===== src/rtl/reg_file_pkg.sv =====
// Shared core package: datapath width, register addressing, opcode defines
// and a popcount helper used by the register scoreboard.
package reg_file_pkg;

  localparam int CORE_XLEN = 32;
  localparam int REG_AW    = 5;
  localparam logic [REG_AW-1:0] X0_IDX = 5'd0;

  localparam logic [6:0] OPC_LUI    = 7'b0110111;
  localparam logic [6:0] OPC_AUIPC  = 7'b0010111;
  localparam logic [6:0] OPC_JAL    = 7'b1101111;
  localparam logic [6:0] OPC_JALR   = 7'b1100111;
  localparam logic [6:0] OPC_BRANCH = 7'b1100011;
  localparam logic [6:0] OPC_LOAD   = 7'b0000011;
  localparam logic [6:0] OPC_STORE  = 7'b0100011;
  localparam logic [6:0] OPC_OP_IMM = 7'b0010011;
  localparam logic [6:0] OPC_OP     = 7'b0110011;

  function automatic logic [5:0] popcount32(input logic [31:0] v);
    logic [5:0] cnt;
    cnt = 6'd0;
    for (int i = 0; i < 32; i++) begin
      cnt = cnt + {5'd0, v[i]};
    end
    return cnt;
  endfunction

endpackage


===== src/rtl/reg_file_scoreboard.sv =====
// Pending-result scoreboard: tracks registers with outstanding writes, drives
// operand busy flags and the decode stall, and flags unexpected writebacks.
module reg_scoreboard
  import reg_file_pkg::*;
#(
  parameter int NREG = 32
) (
  input  logic              clk,
  input  logic              reset,
  input  logic              issue_valid_i,
  input  logic [REG_AW-1:0] issue_rd_i,
  input  logic [REG_AW-1:0] rs1_addr_i,
  input  logic [REG_AW-1:0] rs2_addr_i,
  input  logic              wb_valid_i,
  input  logic [REG_AW-1:0] wb_rd_i,
  output logic              rs1_busy_o,
  output logic              rs2_busy_o,
  output logic              stall_o,
  output logic [5:0]        pending_cnt_o,
  output logic              wb_err_o
);

  localparam int NSLOT = 2 ** REG_AW;

  logic [NSLOT-1:0] pending_q, pending_d;
  logic [NSLOT-1:0] eff_pending, wb_dec, set_dec, valid_mask;
  logic [5:0]       cnt_q, cnt_d;
  logic             err_q, err_d;
  logic             issue_fire, wb_fire;

  // x0 and slots beyond NREG can never become pending
  for (genvar gi = 0; gi < NSLOT; gi++) begin : g_mask
    if (gi == int'(X0_IDX) || gi >= NREG) begin : g_tied
      assign valid_mask[gi] = 1'b0;
    end else begin : g_live
      assign valid_mask[gi] = 1'b1;
    end
  end

  always_comb begin
    wb_fire = wb_valid_i && (wb_rd_i != X0_IDX);
    wb_dec  = '0;
    if (wb_valid_i) wb_dec[wb_rd_i] = 1'b1;

    // a writeback landing this cycle already resolves its register
    eff_pending = pending_q & ~wb_dec;
    rs1_busy_o  = eff_pending[rs1_addr_i];
    rs2_busy_o  = eff_pending[rs2_addr_i];
    stall_o     = issue_valid_i && (rs1_busy_o || rs2_busy_o || eff_pending[issue_rd_i]);

    issue_fire = issue_valid_i && !stall_o && (issue_rd_i != X0_IDX);
    set_dec    = '0;
    if (issue_fire) set_dec[issue_rd_i] = 1'b1;

    // set is OR-ed after the clear so a same-cycle reissue stays pending
    pending_d = ((pending_q & ~wb_dec) | set_dec) & valid_mask;
    cnt_d     = popcount32(pending_d);
    err_d     = err_q | (wb_fire && !pending_q[wb_rd_i]);
  end

  always_ff @(posedge clk) begin
    if (reset) begin
      pending_q <= '0;
      cnt_q     <= 6'd0;
      err_q     <= 1'b0;
    end else begin
      pending_q <= pending_d;
      cnt_q     <= cnt_d;
      err_q     <= err_d;
    end
  end

  assign pending_cnt_o = cnt_q;
  assign wb_err_o      = err_q;

endmodule


===== src/rtl/reg_file.sv =====
// Architectural register file with writeback bypass; hazard tracking is
// delegated to reg_scoreboard.
module reg_file
  import reg_file_pkg::*;
#(
  parameter int XLEN = CORE_XLEN,
  parameter int NREG = 32
) (
  input  logic              clk,
  input  logic              reset,
  input  logic              issue_valid_i,
  input  logic [REG_AW-1:0] issue_rd_i,
  input  logic [REG_AW-1:0] rs1_addr_i,
  input  logic [REG_AW-1:0] rs2_addr_i,
  output logic [XLEN-1:0]   rs1_data_o,
  output logic [XLEN-1:0]   rs2_data_o,
  output logic              rs1_busy_o,
  output logic              rs2_busy_o,
  output logic              stall_o,
  input  logic              wb_valid_i,
  input  logic [REG_AW-1:0] wb_rd_i,
  input  logic [XLEN-1:0]   wb_data_i,
  output logic [5:0]        pending_cnt_o,
  output logic              wb_err_o
);

  localparam int NSLOT = 2 ** REG_AW;

  logic [XLEN-1:0]  reg_bank [NSLOT];
  logic [NSLOT-1:0] wr_dec;
  logic             wb_fire;
  logic             byp1, byp2;

  assign wb_fire = wb_valid_i && (wb_rd_i != X0_IDX);

  always_comb begin
    wr_dec = '0;
    if (wb_fire) wr_dec[wb_rd_i] = 1'b1;
  end

  for (genvar gi = 0; gi < NSLOT; gi++) begin : g_reg
    if (gi == int'(X0_IDX) || gi >= NREG) begin : g_zero
      assign reg_bank[gi] = '0;
    end else begin : g_flop
      logic [XLEN-1:0] data_q, data_d;

      always_comb begin
        data_d = data_q;
        if (wr_dec[gi]) data_d = wb_data_i;
      end

      always_ff @(posedge clk) begin
        if (reset) data_q <= '0;
        else       data_q <= data_d;
      end

      assign reg_bank[gi] = data_q;
    end
  end

  always_comb begin
    byp1       = wb_fire && (wb_rd_i == rs1_addr_i);
    byp2       = wb_fire && (wb_rd_i == rs2_addr_i);
    rs1_data_o = byp1 ? wb_data_i : reg_bank[rs1_addr_i];
    rs2_data_o = byp2 ? wb_data_i : reg_bank[rs2_addr_i];
  end

  reg_scoreboard #(
    .NREG (NREG)
  ) u_scoreboard (
    .clk           (clk),
    .reset         (reset),
    .issue_valid_i (issue_valid_i),
    .issue_rd_i    (issue_rd_i),
    .rs1_addr_i    (rs1_addr_i),
    .rs2_addr_i    (rs2_addr_i),
    .wb_valid_i    (wb_valid_i),
    .wb_rd_i       (wb_rd_i),
    .rs1_busy_o    (rs1_busy_o),
    .rs2_busy_o    (rs2_busy_o),
    .stall_o       (stall_o),
    .pending_cnt_o (pending_cnt_o),
    .wb_err_o      (wb_err_o)
  );

endmodule


===== config.mk =====
export PLATFORM = ihp-sg13g2
export DESIGN_NAME = reg_file
export DESIGN_NICKNAME = d
export VERILOG_FILES = /design/src/rtl/reg_file_pkg.sv /design/src/rtl/reg_file_scoreboard.sv /design/src/rtl/reg_file.sv
export SDC_FILE = /design/constraint.sdc
export NUM_CORES = 2
export LEC_CHECK = 0
export ABC_AREA = 1
export ABC_CLOCK_PERIOD_IN_PS = 4150
export BUFFER_PORTS_ARGS = -buffer_cell sg13g2_buf_2
export CELL_PAD_IN_SITES_DETAIL_PLACEMENT = 2
export CELL_PAD_IN_SITES_GLOBAL_PLACEMENT = 2
export CORE_MARGIN = 20
export CORE_UTILIZATION = 35
export CTS_CLUSTER_SIZE = 4
export DETAILED_ROUTE_END_ITERATION = 6
export PLACE_DENSITY_LB_ADDON = 0.1
export SLEW_MARGIN = 0
export SYNTH_ARGS = -nofsm -noshare
export SYNTH_HDL_FRONTEND = slang
export SYNTH_SLANG_ARGS = --single-unit

===== constraint.sdc =====
create_clock -name clk -period 4.15 [get_ports clk]
set_input_delay 0.83 -clock clk [delete_from_list [all_inputs] [get_ports clk]]
set_output_delay 0.83 -clock clk [all_outputs]
set_load 0.01 [all_outputs]

==> flow_summary.ini <==
[sta]
setup_violations = 5
timing.hold.ws_ns = 0.298
clock.fmax_mhz = 226
relSlewSlack_pct = 74.3
drv_fanout = 2
rsz0062_at_grt = yes
finClkSkew_ns = 0.00740
slew_violations = 0
hold_viol = 0
tightest_slew_ns = 0.644
tns_ns = -1.03
layout_min_cycle_time_ns = 4.43
fin_ws_ns = -0.284
fin_crit_sh_pct = 107

[die]
dieArea_sq_mm = 0.367
start_util_pct = 35.4
num_rows = 148
die_h_um = 605
num_io_pins = 130
taps = 0
core_sq_mm = 0.316
die_w_um = 605

[setup_path]
crit_fanout = 6
critPathKind = in2reg
cp.required_ns = 4.48
path_common_cell = nand2_2
worstReg2RegStart = u_scoreboard.pending_q[2]$_SDFF_PP0_
cpMaxStageDelayCell = xnor2_1
worst-endpoint-arrival_ns = 4.76
reg2reg_to = u_scoreboard.pending_cnt_o[4]$_SDFF_PP0_
worstSetupStartpointType = primary input
r2r_cells = 37
ff2ff_setup_slack_ns = 0.34
crit_path_end_kind = register
crit_path_max_incr_delay_ns = 0.21

[route]
vias_per_cell = 6.51
routed_wl_um = 433000
drt_iter0_markers = 4193
route.metal3.wl_um = 195000
firstDrtPassIters = 5
vias = 68100
ant_nets = 0
highest_layer = Metal5
wl_metal4_um = 16600
avgRoutedWirePerCell_um = 41.4
metal2_length_um = 221000
drc_errors = 0

[cells_and_area]
fillers = 21300
area_growth_pct = 27.3
nNetsFinal = 10500
layout-drive-gt1-share_pct = 8.60

[synthesis]
ys_types = 36
ys_seq_area_share_pct = 45.1
synth_ff_type = dfrbpq_1
synth_area_leaders = dfrbpq_1, a21oi_1, o21ai_1, buf_1, nand3_1
netlist_area_sq_mm = 0.112
synth_cells = 8274
synth_top_cell_by_area = dfrbpq_1
yosysWarnings = 1
synth_seq_cells = 1029
postSynthAreaPerCell_sq_um = 13.5
synthDominantCellAreaShare_pct = 45.1

[clocking]
cts_buffers = 339
clockBufferDepth = 4
cts_root_buf = buf_16
clk_latency_ns = 0.45
cts.reportedPaths.clkPinSlew_ns = 0.02
cts_tree = built
clock-sinks = 1029
htreeDepth = 6

[grt]
grt_pass1_wl_um = 612000
antenna_found_initial = 8
grt_pass1_vias = 70300
grt-ovfl-total = 0
grtUsageTotal_pct = 14.7
grt_max_degree = 17

[pwr]
power.leakage_uw = 11.4
power_density_mw_per_mm2 = 229
swShare_pct = 19.5
ir_worst_vdd_uv = 7940
power.net_switching_uw = 6370
pwr-share-seq_pct = 41.9
p_clk_share_pct = 51.3
p_int_uw = 26300
power_uw = 32700
p_comb_share_pct = 6.9

[worst_hold_path]
hold_path_class = reg2reg
hold_path_depth = 2
min_to = g_reg[14].g_flop.data_q[25]$_SDFFE_PP0P_
hold_start = g_reg[14].g_flop.data_q[25]$_SDFFE_PP0P_

[placed_design]
hpwl_um = 332000
gp_congestion = 0.515
pre_cts_ws_ns = -0.694
portBuffers = 128

[status]
violations = max-fanout violations, negative setup slack
outcome = complete, but fails checks

[flow_run]
drv_cap = 0
-- final cells by class --
| class | instances | area (sq um) | share of cell area (%) |
|---|---|---|---|
| Clock buffer | 345 | 15600 | 11.0 |
| Tie cell | 1030 | 7480 | 5.25 |
| Sequential cell | 1029 | 50400 | 35.4 |
| Clock inverter | 2 | 12.7 | 0.00892 |
| Antenna cell | 5 | 27.2 | 0.0191 |
| Inverter | 1046 | 5770 | 4.05 |
| Timing Repair Buffer | 1721 | 14100 | 9.92 |
| Multi-Input combinational cell | 5281 | 48900 | 34.4 |
-- state kept, by name (all words and copies together), names as in the netlist --
signal,cells
u_scoreboard.wb_err_o,1
u_scoreboard.pending_q,31
u_scoreboard.pending_cnt_o,5
g.g_flop.data_q,992
-- worst max-delay path by stage --
stage,startpoint,end,slack [ns],depth (start not counted)
after floorplan,wb_rd_i[1],u_scoreboard.pending_cnt_o[4]$_SDFF_PP0_,0.08,40
after global placement,wb_valid_i,u_scoreboard.pending_cnt_o[3]$_SDFF_PP0_,-0.55,43
after detailed placement,wb_valid_i,u_scoreboard.pending_cnt_o[3]$_SDFF_PP0_,-0.69,43
after CTS,wb_valid_i,u_scoreboard.pending_cnt_o[4]$_SDFF_PP0_,-0.02,40
after global routing,wb_rd_i[0],u_scoreboard.pending_cnt_o[4]$_SDFF_PP0_,-0.47,40
final,wb_rd_i[0],u_scoreboard.pending_cnt_o[4]$_SDFF_PP0_,-0.28,41
-- stage by stage --
| stage | instance area [sq um] | cells | utilization, % |
|---|---|---|---|
| after floorplan | 119000 | 9302 | - |
| after global placement | 125000 | 10000 | 39.7 |
| after detailed placement | 125000 | 10000 | 39.7 |
| after CTS | 141000 | 10400 | 44.7 |
| after global routing | 142000 | 10500 | 45.1 |
| final | 142000 | 10500 | 45.1 |
-- cell usage in the layout, fill, tap and decap left out, types with 178 or more instances in the layout --
cell | synthesis | final
a21oi_1 | 1748 | 1740
a221oi_1 | 178 | 178
a22oi_1 | 225 | 225
buf_1 | 870 | 1342
buf_16 | 1 | 347
buf_2 | 13 | 295
dfrbpq_1 | 1029 | 1029
inv_1 | 1032 | 1027
nand2_1 | 433 | 397
nand3_1 | 628 | 628
nor2_1 | 205 | 197
o21ai_1 | 1631 | 1631
tiehi | 1 | 1029
-- per-layer routing --
metal | GRT usage, % | up-vias
Metal4 | 0.610 | 50
Metal1 | - | 32600
Metal2 | 34.9 | 33600
Metal5 | 0.0492 | -
Metal3 | 24.1 | 1848
-- repair_timing --
item / in CTS / in global routing
pin swaps: 36 / 86
setup buffers: 27 / 55
hold buffers: 0 / 0
setup endpoints to repair: 40 / 48
gates resized for setup: 59 / 165
-- power groups by stage --
stage	clock network [uW]	logic, uW	registers (uW)
3_3_place_gp	0	2090	13800
3_5_place_dp	0	2130	13800
6_report	16800	2240	13700
5_1_grt	17300	2450	13700
2_1_floorplan	0	1160	13700
4_1_cts	16700	2160	13700
-- synthesized netlist by cell type (3+ instances only) --
| library cell | number |
|---|---|
| nand4_1 | 3 |
| o21ai_1 | 1631 |
| nor2b_1 | 7 |
| a221oi_1 | 178 |
| nand3_1 | 628 |
| nor2_2 | 16 |
| a21oi_2 | 4 |
| xnor2_1 | 27 |
| a21o_1 | 11 |
| a22oi_1 | 225 |
| a21oi_1 | 1748 |
| nor2_1 | 205 |
| and3_1 | 3 |
| and2_1 | 13 |
| nor3_1 | 27 |
| xor2_1 | 13 |
| buf_2 | 13 |
| nand2b_1 | 27 |
| buf_1 | 870 |
| nand2_2 | 62 |
| dfrbpq_1 | 1029 |
| buf_8 | 13 |
| nand3b_1 | 4 |
| inv_1 | 1032 |
| nand2_1 | 433 |
| inv_2 | 11 |
| buf_4 | 19 |
| nor3_2 | 11 |
-- worst max-delay path, delay by kind of cell --
family,cells,cell delay (ns)
AND/OR/NAND/NOR,22,1.73
buffers and inverters,9,0.89
XOR/XNOR,5,0.85
AO/OA/AOI/OAI,5,0.43
-- logic make-up (layout without fill, tap and decap cells) --
family,count (synthesis),after routing,synth area share (%)
xor gates and xnor gates,40,40,0.519
buffers and inverters,1962,3114,11.4
DFF,1029,1029,45.1
other,2,1035,0.0130
AOI/OAI and AO/OA,3797,3797,32.1
and+or+nand+nor,1444,1444,10.9
(Power assumes the default switching activity.)
